--- config.mk ---
export PLATFORM = ihp-sg13g2
export DESIGN_NAME = ram_access_arbiter_flat
export DESIGN_NICKNAME = d
export VERILOG_FILES = /design/src/rtl/ram_access_arbiter_if.sv /design/src/rtl/ram_access_arbiter.sv /design/src/flat_wrapper.sv
export SDC_FILE = /design/constraint.sdc
export NUM_CORES = 1
export LEC_CHECK = 0
export ABC_CLOCK_PERIOD_IN_PS = 2300
export BUFFER_PORTS_ARGS = -buffer_cell sg13g2_buf_2
export CORE_ASPECT_RATIO = 0.8
export CORE_MARGIN = 30
export CORE_UTILIZATION = 53
export DETAILED_ROUTE_END_ITERATION = 16
export PLACE_DENSITY = 0.86
export SETUP_SLACK_MARGIN = 0.1
export SLEW_MARGIN = 20
export SYNTH_ARGS = -nofsm -noshare
export SYNTH_HDL_FRONTEND = slang
export SYNTH_SLANG_ARGS = --single-unit
--- constraint.sdc ---
create_clock -name clk -period 2.3 [get_ports clk]
set_input_delay 0.345 -clock clk [delete_from_list [all_inputs] [get_ports clk]]
set_output_delay 0.345 -clock clk [all_outputs]
set_load 0.01 [all_outputs]
--- src/rtl/ram_access_arbiter_if.sv ---
// rtl/ram_access_arbiter_if.sv - one requester's handshake to the RAM arbiter
// Signals:
//   req    requester -> arbiter  request, held with its fields until gnt
//   we     requester -> arbiter  1 = write, 0 = read
//   addr   requester -> arbiter  RAM word address
//   wdata  requester -> arbiter  write data
//   gnt    arbiter -> requester  granted this cycle (combinational)
//   rvalid arbiter -> requester  read data valid, one-cycle pulse
//   rdata  arbiter -> requester  registered read data, held until the next read
interface ram_access_arbiter_if #(
    parameter int ADDRESS_WIDTH = 8,
    parameter int DATA_WIDTH    = 32
);
    logic                     req;
    logic                     we;
    logic [ADDRESS_WIDTH-1:0] addr;
    logic [DATA_WIDTH-1:0]    wdata;
    logic                     gnt;
    logic                     rvalid;
    logic [DATA_WIDTH-1:0]    rdata;

    modport master (
        output req, we, addr, wdata,
        input  gnt, rvalid, rdata
    );

    modport slave (
        input  req, we, addr, wdata,
        output gnt, rvalid, rdata
    );
endinterface

--- src/rtl/ram_access_arbiter.sv ---
// rtl/ram_access_arbiter.sv - shares one single-port RAM between requesters A and B
// Ports:
//   clk        clock, all state on the rising edge
//   clr        synchronous active-high reset
//   a_port     requester A handshake (slave side)
//   b_port     requester B handshake (slave side)
//   ram_re     RAM read enable
//   ram_we     RAM write enable
//   ram_addr   RAM address (0 when idle)
//   ram_wdata  RAM write data (0 when idle)
//   ram_rdata  RAM combinational read data
//   init_done  high once the zero-fill sweep has finished, until the next clr
module ram_access_arbiter #(
    parameter int ADDRESS_WIDTH = 8,
    parameter int DATA_WIDTH    = 32,
    parameter int INIT_ON_RESET = 1
) (
    input  logic                     clk,
    input  logic                     clr,
    ram_access_arbiter_if.slave      a_port,
    ram_access_arbiter_if.slave      b_port,
    output logic                     ram_re,
    output logic                     ram_we,
    output logic [ADDRESS_WIDTH-1:0] ram_addr,
    output logic [DATA_WIDTH-1:0]    ram_wdata,
    input  logic [DATA_WIDTH-1:0]    ram_rdata,
    output logic                     init_done
);

    localparam logic INIT_EN = (INIT_ON_RESET != 0);
    localparam logic [ADDRESS_WIDTH-1:0] LAST_ADDR = {ADDRESS_WIDTH{1'b1}};

    typedef enum logic {
        ST_INIT,
        ST_SERVE
    } state_t;

    state_t                   state;
    logic [ADDRESS_WIDTH-1:0] init_cnt;
    logic                     last_grant_b;   // 1 = B was granted most recently
    logic                     serving;
    logic                     a_gnt;
    logic                     b_gnt;

    // On a tie the port that was not granted last wins; reset leaves B as
    // "last" so A takes the first tie.
    always_comb begin
        serving = (state == ST_SERVE) && !clr;
        a_gnt   = serving && a_port.req && (!b_port.req || last_grant_b);
        b_gnt   = serving && b_port.req && !a_gnt;
    end

    assign a_port.gnt = a_gnt;
    assign b_port.gnt = b_gnt;

    // RAM side: the sweep owns the RAM in INIT, otherwise the granted port.
    always_comb begin
        ram_re    = 1'b0;
        ram_we    = 1'b0;
        ram_addr  = '0;
        ram_wdata = '0;
        if (!clr) begin
            if (state == ST_INIT) begin
                ram_we   = 1'b1;
                ram_addr = init_cnt;
            end else if (a_gnt) begin
                ram_we    = a_port.we;
                ram_re    = !a_port.we;
                ram_addr  = a_port.addr;
                ram_wdata = a_port.we ? a_port.wdata : '0;
            end else if (b_gnt) begin
                ram_we    = b_port.we;
                ram_re    = !b_port.we;
                ram_addr  = b_port.addr;
                ram_wdata = b_port.we ? b_port.wdata : '0;
            end
        end
    end

    always_ff @(posedge clk) begin
        if (clr) begin
            state         <= INIT_EN ? ST_INIT : ST_SERVE;
            init_cnt      <= '0;
            last_grant_b  <= 1'b1;
            a_port.rvalid <= 1'b0;
            b_port.rvalid <= 1'b0;
            a_port.rdata  <= '0;
            b_port.rdata  <= '0;
            init_done     <= !INIT_EN;
        end else begin
            a_port.rvalid <= a_gnt && !a_port.we;
            b_port.rvalid <= b_gnt && !b_port.we;
            if (a_gnt && !a_port.we) begin
                a_port.rdata <= ram_rdata;
            end
            if (b_gnt && !b_port.we) begin
                b_port.rdata <= ram_rdata;
            end
            if (a_gnt) begin
                last_grant_b <= 1'b0;
            end else if (b_gnt) begin
                last_grant_b <= 1'b1;
            end
            if (state == ST_INIT) begin
                init_cnt <= init_cnt + 1'b1;
                // The last word is written at this edge, so SERVE and
                // init_done both start in the following cycle.
                if (init_cnt == LAST_ADDR) begin
                    state     <= ST_SERVE;
                    init_done <= 1'b1;
                end
            end
        end
    end

endmodule

--- src/flat_wrapper.sv ---
// flat-port wrapper written by rule: the top's interface ports become plain ports
module ram_access_arbiter_flat 
#(
    parameter int ADDRESS_WIDTH = 8,
    parameter int DATA_WIDTH    = 32,
    parameter int INIT_ON_RESET = 1
)
  (clk, clr, ram_re, ram_we, ram_addr, ram_wdata, ram_rdata, init_done, a_port_req, a_port_we, a_port_addr, a_port_wdata, a_port_gnt, a_port_rvalid, a_port_rdata, b_port_req, b_port_we, b_port_addr, b_port_wdata, b_port_gnt, b_port_rvalid, b_port_rdata);
  ram_access_arbiter_if #(.ADDRESS_WIDTH(ADDRESS_WIDTH), .DATA_WIDTH(DATA_WIDTH)) a_port_i ();
  ram_access_arbiter_if #(.ADDRESS_WIDTH(ADDRESS_WIDTH), .DATA_WIDTH(DATA_WIDTH)) b_port_i ();
  input  logic clk;
  input  logic clr;
  output logic ram_re;
  output logic ram_we;
  output logic [ADDRESS_WIDTH-1:0] ram_addr;
  output logic [DATA_WIDTH-1:0] ram_wdata;
  input  logic [DATA_WIDTH-1:0] ram_rdata;
  output logic init_done;
  input wire logic [$bits(a_port_i.req)-1:0] a_port_req;
  input wire logic [$bits(a_port_i.we)-1:0] a_port_we;
  input wire logic [$bits(a_port_i.addr)-1:0] a_port_addr;
  input wire logic [$bits(a_port_i.wdata)-1:0] a_port_wdata;
  output wire logic [$bits(a_port_i.gnt)-1:0] a_port_gnt;
  output wire logic [$bits(a_port_i.rvalid)-1:0] a_port_rvalid;
  output wire logic [$bits(a_port_i.rdata)-1:0] a_port_rdata;
  input wire logic [$bits(b_port_i.req)-1:0] b_port_req;
  input wire logic [$bits(b_port_i.we)-1:0] b_port_we;
  input wire logic [$bits(b_port_i.addr)-1:0] b_port_addr;
  input wire logic [$bits(b_port_i.wdata)-1:0] b_port_wdata;
  output wire logic [$bits(b_port_i.gnt)-1:0] b_port_gnt;
  output wire logic [$bits(b_port_i.rvalid)-1:0] b_port_rvalid;
  output wire logic [$bits(b_port_i.rdata)-1:0] b_port_rdata;
  assign a_port_i.req = a_port_req;
  assign a_port_i.we = a_port_we;
  assign a_port_i.addr = a_port_addr;
  assign a_port_i.wdata = a_port_wdata;
  assign a_port_gnt = a_port_i.gnt;
  assign a_port_rvalid = a_port_i.rvalid;
  assign a_port_rdata = a_port_i.rdata;
  assign b_port_i.req = b_port_req;
  assign b_port_i.we = b_port_we;
  assign b_port_i.addr = b_port_addr;
  assign b_port_i.wdata = b_port_wdata;
  assign b_port_gnt = b_port_i.gnt;
  assign b_port_rvalid = b_port_i.rvalid;
  assign b_port_rdata = b_port_i.rdata;
  ram_access_arbiter #(.ADDRESS_WIDTH(ADDRESS_WIDTH), .DATA_WIDTH(DATA_WIDTH), .INIT_ON_RESET(INIT_ON_RESET)) u_core (.clk(clk), .clr(clr), .a_port(a_port_i), .b_port(b_port_i), .ram_re(ram_re), .ram_we(ram_we), .ram_addr(ram_addr), .ram_wdata(ram_wdata), .ram_rdata(ram_rdata), .init_done(init_done));
endmodule
==> qor.txt, run 1 <==
GRT Overall Usage - 0.09056
Setup Fix Bufs, Post-CTS - 0
total of max-cap violations - 0
Core Area - 15000 um2
worst min path class - input port to register
critical path, cell by cell - nor2b_2 -> nand4_1 -> buf_1 -> buf_1 -> o21ai_1 -> buf_2
max-fanout violation count - 1
Tapcells - 0
Initial Util - 0.5343
# DRC - 0
Total Routed Length - 23.27 mm
Worst Path Max Fanout - 8
CTS tree - done
io pins - 229
P_int - 2413 uW
DP Worst Slack - 0.6482 ns
CTS Hold Bufs - 0
most instantiated cells after synthesis - dfrbpq_1, mux2_1, nor2b_1
share of cells above drive strength 1 - 0.3069
first-pass GRT wire length - 33.15 mm
Seq pwr share - 0.640
CP peak stage delay - 0.27 ns
vias per cell - 5.428
diode count - 0
Warnings, synthesis - 1
Area contributors post-synth - dfrbpq_1, mux2_1, nor2b_1, nand4_1, o21ai_1
largest net degree at the start of global routing - 17
cell row count - 29
die height - 170.0 um
critical path data arrival time - 1.58 ns
fin nets - 925
Setup TNS - 0 ns
Seq/Total Area, Yosys - 0.4708
clock sinks - 77
most frequent CP cell - buf_1
initial antenna violation count - 0
RSZ-0062 raised after global routing - false
Wirelength per Cell - 28.80 um
count of pins over their slew limit - 0
Final ANT Viol Nets - 0
status - finished, violations left
crit end category - output port
Tcrit/Tclk final - 0.8379
logic gate share of total power - 0.056
CTS Buf Count - 17
Clock Tree Buf Depth - 2
final worst slack - 0.3728 ns
Final min period - 1.927 ns
Worst R2R Path Depth - 5
clock-pin slew on the worst setup and hold paths - 0.03 ns
Final setup viols - 0
Net Sw Power - 426.8 uW
Slew @ Worst Pin - 0.3618 ns
Fmax - 0.5189 GHz
total grt overflow - 0
CTS H-tree lvls - 4
Die X - 197.5 um
drt first pass iters - 4
Mapped Area - 8012 um2
DIE AREA - 33560 um2
Cell variety after synth - 26
Clock Skews - 0.002490 ns
iteration-0 DRC count of the detailed router - 332
Worst path slowest cell - dfrbpq_1
synth-to-layout area growth - 36.71%
Synth top area share - 0.4708
buffers and inverters on the worst path - 3
failing checks - max-fanout violations
worst skew pair latency - 0.32 ns
P per Cell Area - 259.3 nW/um2
slew margin rel. - 0.8557
Crit Path Class - register to output port
leading area contributor after synthesis - dfrbpq_1
post-cts sizing count - 0
Avg Inst Size Synth - 16.94 um2
Post-DP HPWL - 20.05 mm
WP depth - 6
total number of vias - 4386
cells after synthesis - 473
Top Family by Delay on Critical Path - buffers and inverters
I/O Buffers - 228
static leakage - 0.3259 uW
sw frac - 0.1502
root buf cell - buf_4
vias in the first global route - 4278
Clk pwr share - 0.305
worst vdd ir - 4.403 mV
WP data required - 1.96 ns
critical path launch point type - register
Top FF cell, synth - dfrbpq_1
number of hold violations in the final report - 0
Hold Path Depth - 2
most frequent cell after synthesis - dfrbpq_1
routability cong. - 0.5751
#FFs+latches synth - 77
## area by class of cell
cell class / instances / area (um2)
Clock buffer: 17 / 391.9
Clock inverter: 3 / 16.33
Fill cell: 695 / 4042
Inverter: 41 / 223.2
Multi-Input combinational cell: 307 / 3498
Sequential cell: 77 / 3772
Tie cell: 77 / 558.8
Timing Repair Buffer: 286 / 2493
## per-layer routing
metal   track usage  wire length (um)
Metal5            0                 0
Metal4     0.001731               681
Metal3       0.1230              8905
Metal2       0.2535             13680
## worst paths after layout
path	startpoint	endpoint	slack (ns)
setup / recovery	u_core.state	ram_wdata[23]	0.37
hold / removal	ram_rdata[16]	u_core.b_port.rdata[16]	0.22
setup reg to reg	u_core.state	u_core.b_port.rdata[0]	0.72
hold reg to reg	u_core.init_done	u_core.init_done	0.31
## layout by cell type, fill, tap and decap left out, drive strengths merged
cell type  Yosys  layout
mux2          67      67
nor2b         68      68
a21o           1       1
nand3         10      10
and3           3       3
buf           47     303
nand2b         2       2
nand3b         2       2
dfrbpq        77      77
xor2           1       1
nor2           8       8
inv           41      44
o21ai         36      36
and2          33      33
nand2         12      12
nor3           3       3
nor4           2       2
or3            1       1
xnor2          1       1
nand4         54      54
a21oi          3       3
tiehi          1      77
## state kept, by name (all words and copies together), names as in the netlist
name                  flops
u_core.a_port.rdata      32
u_core.b_port.rdata      32
u_core.init_cnt           8
u_core.a_port.rvalid      1
u_core.b_port.rvalid      1
u_core.init_done          1
u_core.last_grant_b       1
u_core.state              1
## through the flow
step	util	area (um2)	cells	hold WS [ns]	total power [uW]
6_report	0.7304	10950	808	0.2181	2841
3_3_place_gp	0.7032	10550	788	0.3074	1984
2_1_floorplan	-	8564	549	0.3028	1900
4_1_cts	0.7304	10950	808	0.2004	2859
3_5_place_dp	0.7032	10550	788	0.3043	1988
5_1_grt	0.7304	10950	808	0.1870	2925
## cell families (layout without fill, tap and decap cells)
family / Yosys count / after routing / share of synthesized area
DFF: 77 / 77 / 0.4708
buffers and inverters: 88 / 347 / 0.09171
xor gates and xnor gates: 2 / 2 / 0.003623
AOI/OAI and AO/OA: 40 / 40 / 0.04574
other: 1 / 77 / 0.0009058
muxes: 67 / 67 / 0.1517
and+or+nand+nor: 198 / 198 / 0.2355
## power groups by stage
| stage | logic (uW) | clock network, uW | registers [uW] |
|---|---|---|---|
| after floorplan | 66.7 | 0 | 1830 |
| after global placement | 149 | 0 | 1840 |
| after detailed placement | 152 | 0 | 1840 |
| after CTS | 153 | 890 | 1820 |
| after global routing | 173 | 936 | 1820 |
| final | 158 | 866 | 1820 |
## worst reg2reg max path: stages (launching register included)
cell	delay, ns
dfrbpq_1	0.27
nor2b_2	0.23
nand4_1	0.36
buf_1	0.22
buf_1	0.19
mux2_1	0.18
Note: power is estimated with default switching activity, not from simulation.
==> run 2, diff against run 1 <==
Settings changed: ABC_AREA from default to 1, ABC_CLOCK_PERIOD_IN_PS 2300 to 1600, CORE_UTILIZATION 53 to 44, PLACE_DENSITY 0.86 to 0.75.
Clock period 2.3 ns to 1.6 ns, I/O delays scaled along.
==> run 2 against run 1 <==
The run still ends with max-fanout violations unresolved. Hold slack worse by 0.088 ns. Count of clock-buffer cells in the layout did not move. Area after synthesis rose by 1.2%. Die area is 14% higher. Global-route usage is 0.54 points lower. Flip-flop and latch count did not move. Non-clock buffer count increased by 23. First-iteration DRC count is 54% lower. Cell area up 7.4%. Wire length increased by 6.0%. Worst setup slack got worse by 0.26 ns. Sequential power grew 43%.
==> qor.txt, run 2 <==
status - finished, violations left
failing checks - max-fanout violations
worst skew pair latency - 0.29 ns
GRT Overall Usage - 0.08520
CTS Buf Count - 17
number of hold violations in the final report - 0
crit end category - output port
routability cong. - 0.6496
Top FF cell, synth - dfrbpq_1
Core Area - 18290 um2
RSZ-0062 raised after global routing - true
most frequent cell after synthesis - nor2_1
Final setup viols - 0
leading area contributor after synthesis - dfrbpq_1
critical path data arrival time - 1.25 ns
Avg Inst Size Synth - 13.18 um2
Reg2Reg Setup Slack - 0.27 ns
Die X - 211.8 um
most instantiated cells after synthesis - nor2_1, nand2_1, dfrbpq_1
largest net degree at the start of global routing - 17
Final min period - 1.492 ns
CTS tree - done
Area contributors post-synth - dfrbpq_1, nor2_1, nand2_1, nand3_1, inv_1
initial antenna violation count - 0
die height - 181.4 um
diode count - 0
drt first pass iters - 4
Clock Skews - 0.005632 ns
max-fanout violation count - 1
Warnings, synthesis - 1
Clock Tree Buf Depth - 2
count of pins over their slew limit - 0
worst hold start - clr
Synth top area share - 0.4652
cell row count - 32
static leakage - 0.4802 uW
total grt overflow - 0
P per Cell Area - 425.8 nW/um2
Mapped Area - 8109 um2
reg-to-reg endpoint - u_core.a_port.rdata[17]
FF-to-FF Start - u_core.last_grant_b
Total Routed Length - 24.65 mm
share of cells above drive strength 1 - 0.2843
vias in the first global route - 5025
Crit Path Class - register to output port
Fmax - 0.6702 GHz
Worst R2R Path Depth - 9
final hold slack - 0.1300 ns
WP data required - 1.36 ns
cells after synthesis - 615
total number of vias - 4740
Cell variety after synth - 22
worst vdd ir - 7.923 mV
Tcrit/Tclk final - 0.9326
synth-to-layout area growth - 45.04%
Initial Util - 0.4434
commonest non-fill, non-tap cells in the layout - buf_2, nor2_1, nand2_1
# DRC - 0
Setup TNS - 0 ns
vias per cell - 4.847
largest registers - u_core.a_port.rdata (32), u_core.b_port.rdata (32), u_core.init_cnt (8)
#FFs+latches synth - 77
Seq/Total Area, Yosys - 0.4652
critical path launch point type - register
clock-pin slew on the worst setup and hold paths - 0.03 ns
iteration-0 DRC count of the detailed router - 152
Slew @ Worst Pin - 0.2273 ns
I/O Buffers - 228
most common cell after layout, fill and taps aside - buf_2
DIE AREA - 38420 um2
total of max-cap violations - 0
Tapcells - 0
placed insts - 944
io pins - 229
Wirelength per Cell - 25.21 um
slew margin rel. - 0.9093
root buf cell - buf_8
Final ANT Viol Nets - 0
worst min path class - input port to register
Post-DP HPWL - 20.75 mm
first-pass GRT wire length - 36.00 mm
Worst Path Max Fanout - 6
fin nets - 1095
CTS H-tree lvls - 4
Hold Path Depth - 2
Hold EP - u_core.init_cnt[4]
clock sinks - 77
fin cells - 978
[run 2: how the worst max path moves through the flow]
stage                              endpoint  slack [ns]  depth (start not counted)    startpoint
CTS                           ram_wdata[24]        0.10                          9  u_core.state
global placement    u_core.a_port.rdata[15]        0.16                         10           clr
detailed placement  u_core.a_port.rdata[22]        0.13                         10           clr
floorplan                     ram_wdata[10]        0.52                          7           clr
finish                        ram_wdata[11]        0.11                          7  u_core.state
global route                  ram_wdata[18]        0.01                          7  u_core.state
[run 2: report_power, final]
part,internal [uW],switching [uW]
clock,1500,643
sequential,2610,2.39
combinational,113,141
[run 2: timing repair]
item	4_1_cts	5_1_grt
setup buffers	5	9
pin swaps	4	6
hold buffers	0	0
gates resized for setup	11	17
setup endpoints to repair	37	41
[run 2: cells by family after synthesis]
logic type             synth area share
AOI/OAI and AO/OA               0.04878
buffers and inverters            0.1188
DFF                              0.4652
other                         0.0008951
and+or+nand+nor                  0.3663
[run 2: area by class of cell]
cell class	count	area, um2
clock buffers	17	749.3
clock inverters	3	16.33
fillers	995	6528
inverters	80	457.2
multi-input cells	415	3373
flip-flops and latches	77	3774
tie cells	77	558.8
repair buffers	309	2832
[run 2: metal layers]
layer   routed length (um)  up-vias  track usage
Metal1                   -     2625            -
Metal2               10500     2038       0.1720
Metal4                 506        0    0.0004528
Metal3               13650       77       0.1678
Metal5                   0        -            0
[run 2: stage by stage]
stage | util | cell area [um2] | total power, uW | setup slack [ns]
floorplan | - | 8660 | 2744 | 0.5172
global placement | 0.5877 | 10750 | 2877 | 0.1596
detailed placement | 0.5877 | 10750 | 2879 | 0.1269
CTS | 0.6331 | 11580 | 5037 | 0.1028
global route | 0.6431 | 11760 | 5143 | 0.01283
finish | 0.6431 | 11760 | 5007 | 0.1078
[run 2: critical path: stages, from the launching register on]
cell and delay (ns):
dfrbpq_2 0.21, nand3_1 0.12, inv_2 0.05, nand3_1 0.12
buf_4 0.13, buf_2 0.10, o21ai_1 0.11, buf_2 0.12
==> run 3, diff against run 2 <==
Settings changed: RECOVER_POWER from default to 25.
==> run 3 against run 2 <==
Cell count is the same. Utilization decreased by 0.42 points. Highest routed layer is now Metal5. Clock power about the same. Worst setup slack got worse by 0.0022 ns. Critical path type unchanged. Die area is the same. Non-clock buffer count is the same. The flow still finishes with violations (max-fanout violations). Register-to-register slack worse by 0.02 ns. Via count increased by 0.13%. Clock skew decreased by 0.00066 ns.
==> qor.txt, run 3 (same netlist as run 2, synthesis figures left out) <==
status - finished, violations left
failing checks - max-fanout violations
Die X - 211.8 um
CTS tree - done
logic gate share of total power - 0.051
Slew @ Worst Pin - 0.2240 ns
worst vdd ir - 8.021 mV
CTS H-tree lvls - 4
Hold Path Depth - 2
total grt overflow - 0
Reg2Reg Setup Slack - 0.25 ns
reg-to-reg endpoint - u_core.a_port.rdata[17]
Net Sw Power - 789.4 uW
I/O Buffers - 228
Hold EP - u_core.init_cnt[4]
routability cong. - 0.6496
max-fanout violation count - 1
Tapcells - 0
Clk pwr share - 0.428
io pins - 229
Clock Tree Buf Depth - 2
total number of vias - 4746
Initial Util - 0.4434
number of hold violations in the final report - 0
vias per cell - 4.853
Final min period - 1.494 ns
Tcrit/Tclk final - 0.9340
FF-to-FF Start - u_core.last_grant_b
clock-pin slew on the worst setup and hold paths - 0.03 ns
worst skew pair latency - 0.29 ns
Crit Path Class - register to output port
most common cell after layout, fill and taps aside - buf_2
Final setup viols - 0
crit end category - output port
Worst Path Max Fanout - 6
total of max-cap violations - 0
fin nets - 1095
WP data required - 1.36 ns
CTS Buf Count - 17
diode count - 0
Seq pwr share - 0.521
CP peak stage delay - 0.21 ns
critical path, cell by cell - nand3_1 -> inv_2 -> nand3_1 -> buf_4 -> buf_2 -> o21ai_1 -> buf_2
WL Metal4 - 407 um
critical path data arrival time - 1.25 ns
static leakage - 0.4777 uW
final hold slack - 0.1275 ns
drt first pass iters - 4
WL Metal3 - 13.57 mm
GRT Overall Usage - 0.08520
# DRC - 0
DIE AREA - 38420 um2
slew margin rel. - 0.9107
Fmax - 0.6692 GHz
initial antenna violation count - 0
largest net degree at the start of global routing - 17
critical path launch point type - register
Wirelength per Cell - 25.16 um
Worst R2R Path Depth - 9
Post-DP HPWL - 20.75 mm
sw frac - 0.1576
worst hold start - clr
clock sinks - 77
share of cells above drive strength 1 - 0.2413
Clock Skews - 0.004972 ns
commonest non-fill, non-tap cells in the layout - buf_2, nor2_1, nand2_1
CTS Hold Bufs - 0
worst min path class - input port to register
Worst path slowest cell - dfrbpq_2
die height - 181.4 um
first-pass GRT wire length - 36.00 mm
root buf cell - buf_8
count of pins over their slew limit - 0
vias in the first global route - 5025
Total Routed Length - 24.61 mm
RSZ-0062 raised after global routing - true
iteration-0 DRC count of the detailed router - 153
Final ANT Viol Nets - 0
synth-to-layout area growth - 44.10%
largest registers - u_core.a_port.rdata (32), u_core.b_port.rdata (32), u_core.init_cnt (8)
cell row count - 32
Setup TNS - 0 ns
Metal2 WL - 10.59 mm
Core Area - 18290 um2
P_int - 4221 uW
P per Cell Area - 428.8 nW/um2
==> run 3: cell count changes in the layout (fill, tap and decap cells not counted) <==
cell,delta
buf_1,+42
buf_2,-42
==> run 3: critical path: cells and delay by family, from the launching register on <==
kind	cells	cell delay (ns)
buffers and inverters	4	0.40
flip-flops	1	0.21
AO/OA/AOI/OAI	1	0.11
AND/OR/NAND/NOR	2	0.24
==> run 3: timing repair <==
action,4_1_cts,5_1_grt
setup buffers,5,9
setup endpoints to repair,37,41
pin swaps,4,6
resized for setup,11,17
==> run 3: cell type report <==
class,instances,area [um2]
fill,1020,6604
timing repair buffer,309,2756
clock buffer,17,749.3
clock inverter,3,16.33
inverter,80,457.2
sequential,77,3774
multi-input combinational,415,3373
tie,77,558.8
==> run 3: layer usage <==
layer / track usage / share of wire / vias up
Metal2: 0.1720 / 0.43 / 2044
Metal5: 0 / 0.0017 / -
Metal1: - / - / 2623
Metal4: 0.0004528 / 0.017 / 2
Metal3: 0.1678 / 0.55 / 77
==> run 3: how the worst max path moves through the flow <==
stage	from	endpoint	slack (ns)	cells past startpoint
final	u_core.state	ram_wdata[11]	0.11	7
after detailed placement	clr	u_core.a_port.rdata[22]	0.13	10
after global placement	clr	u_core.a_port.rdata[15]	0.16	10
after floorplan	clr	ram_wdata[10]	0.52	7
after CTS	u_core.state	ram_wdata[24]	0.10	9
after global routing	u_core.state	ram_wdata[18]	0.01	7
==> run 3: per-stage QoR <==
stage | area, um2 | setup WS (ns) | std cells | util | total power (uW)
after global placement | 10750 | 0.1596 | 944 | 0.5877 | 2877
after global routing | 11680 | 0.01283 | 978 | 0.6389 | 5143
after floorplan | 8660 | 0.5172 | 691 | - | 2744
final | 11680 | 0.1056 | 978 | 0.6389 | 5011
after CTS | 11580 | 0.1028 | 969 | 0.6331 | 5037
after detailed placement | 10750 | 0.1269 | 944 | 0.5877 | 2879
==> run 3: power groups by stage <==
stage	clock, uW	combinational (uW)	sequential [uW]
finish	2150	254	2610
global route	2250	283	2610
CTS	2180	248	2610
detailed placement	0	245	2630
global placement	0	243	2630
floorplan	0	111	2630
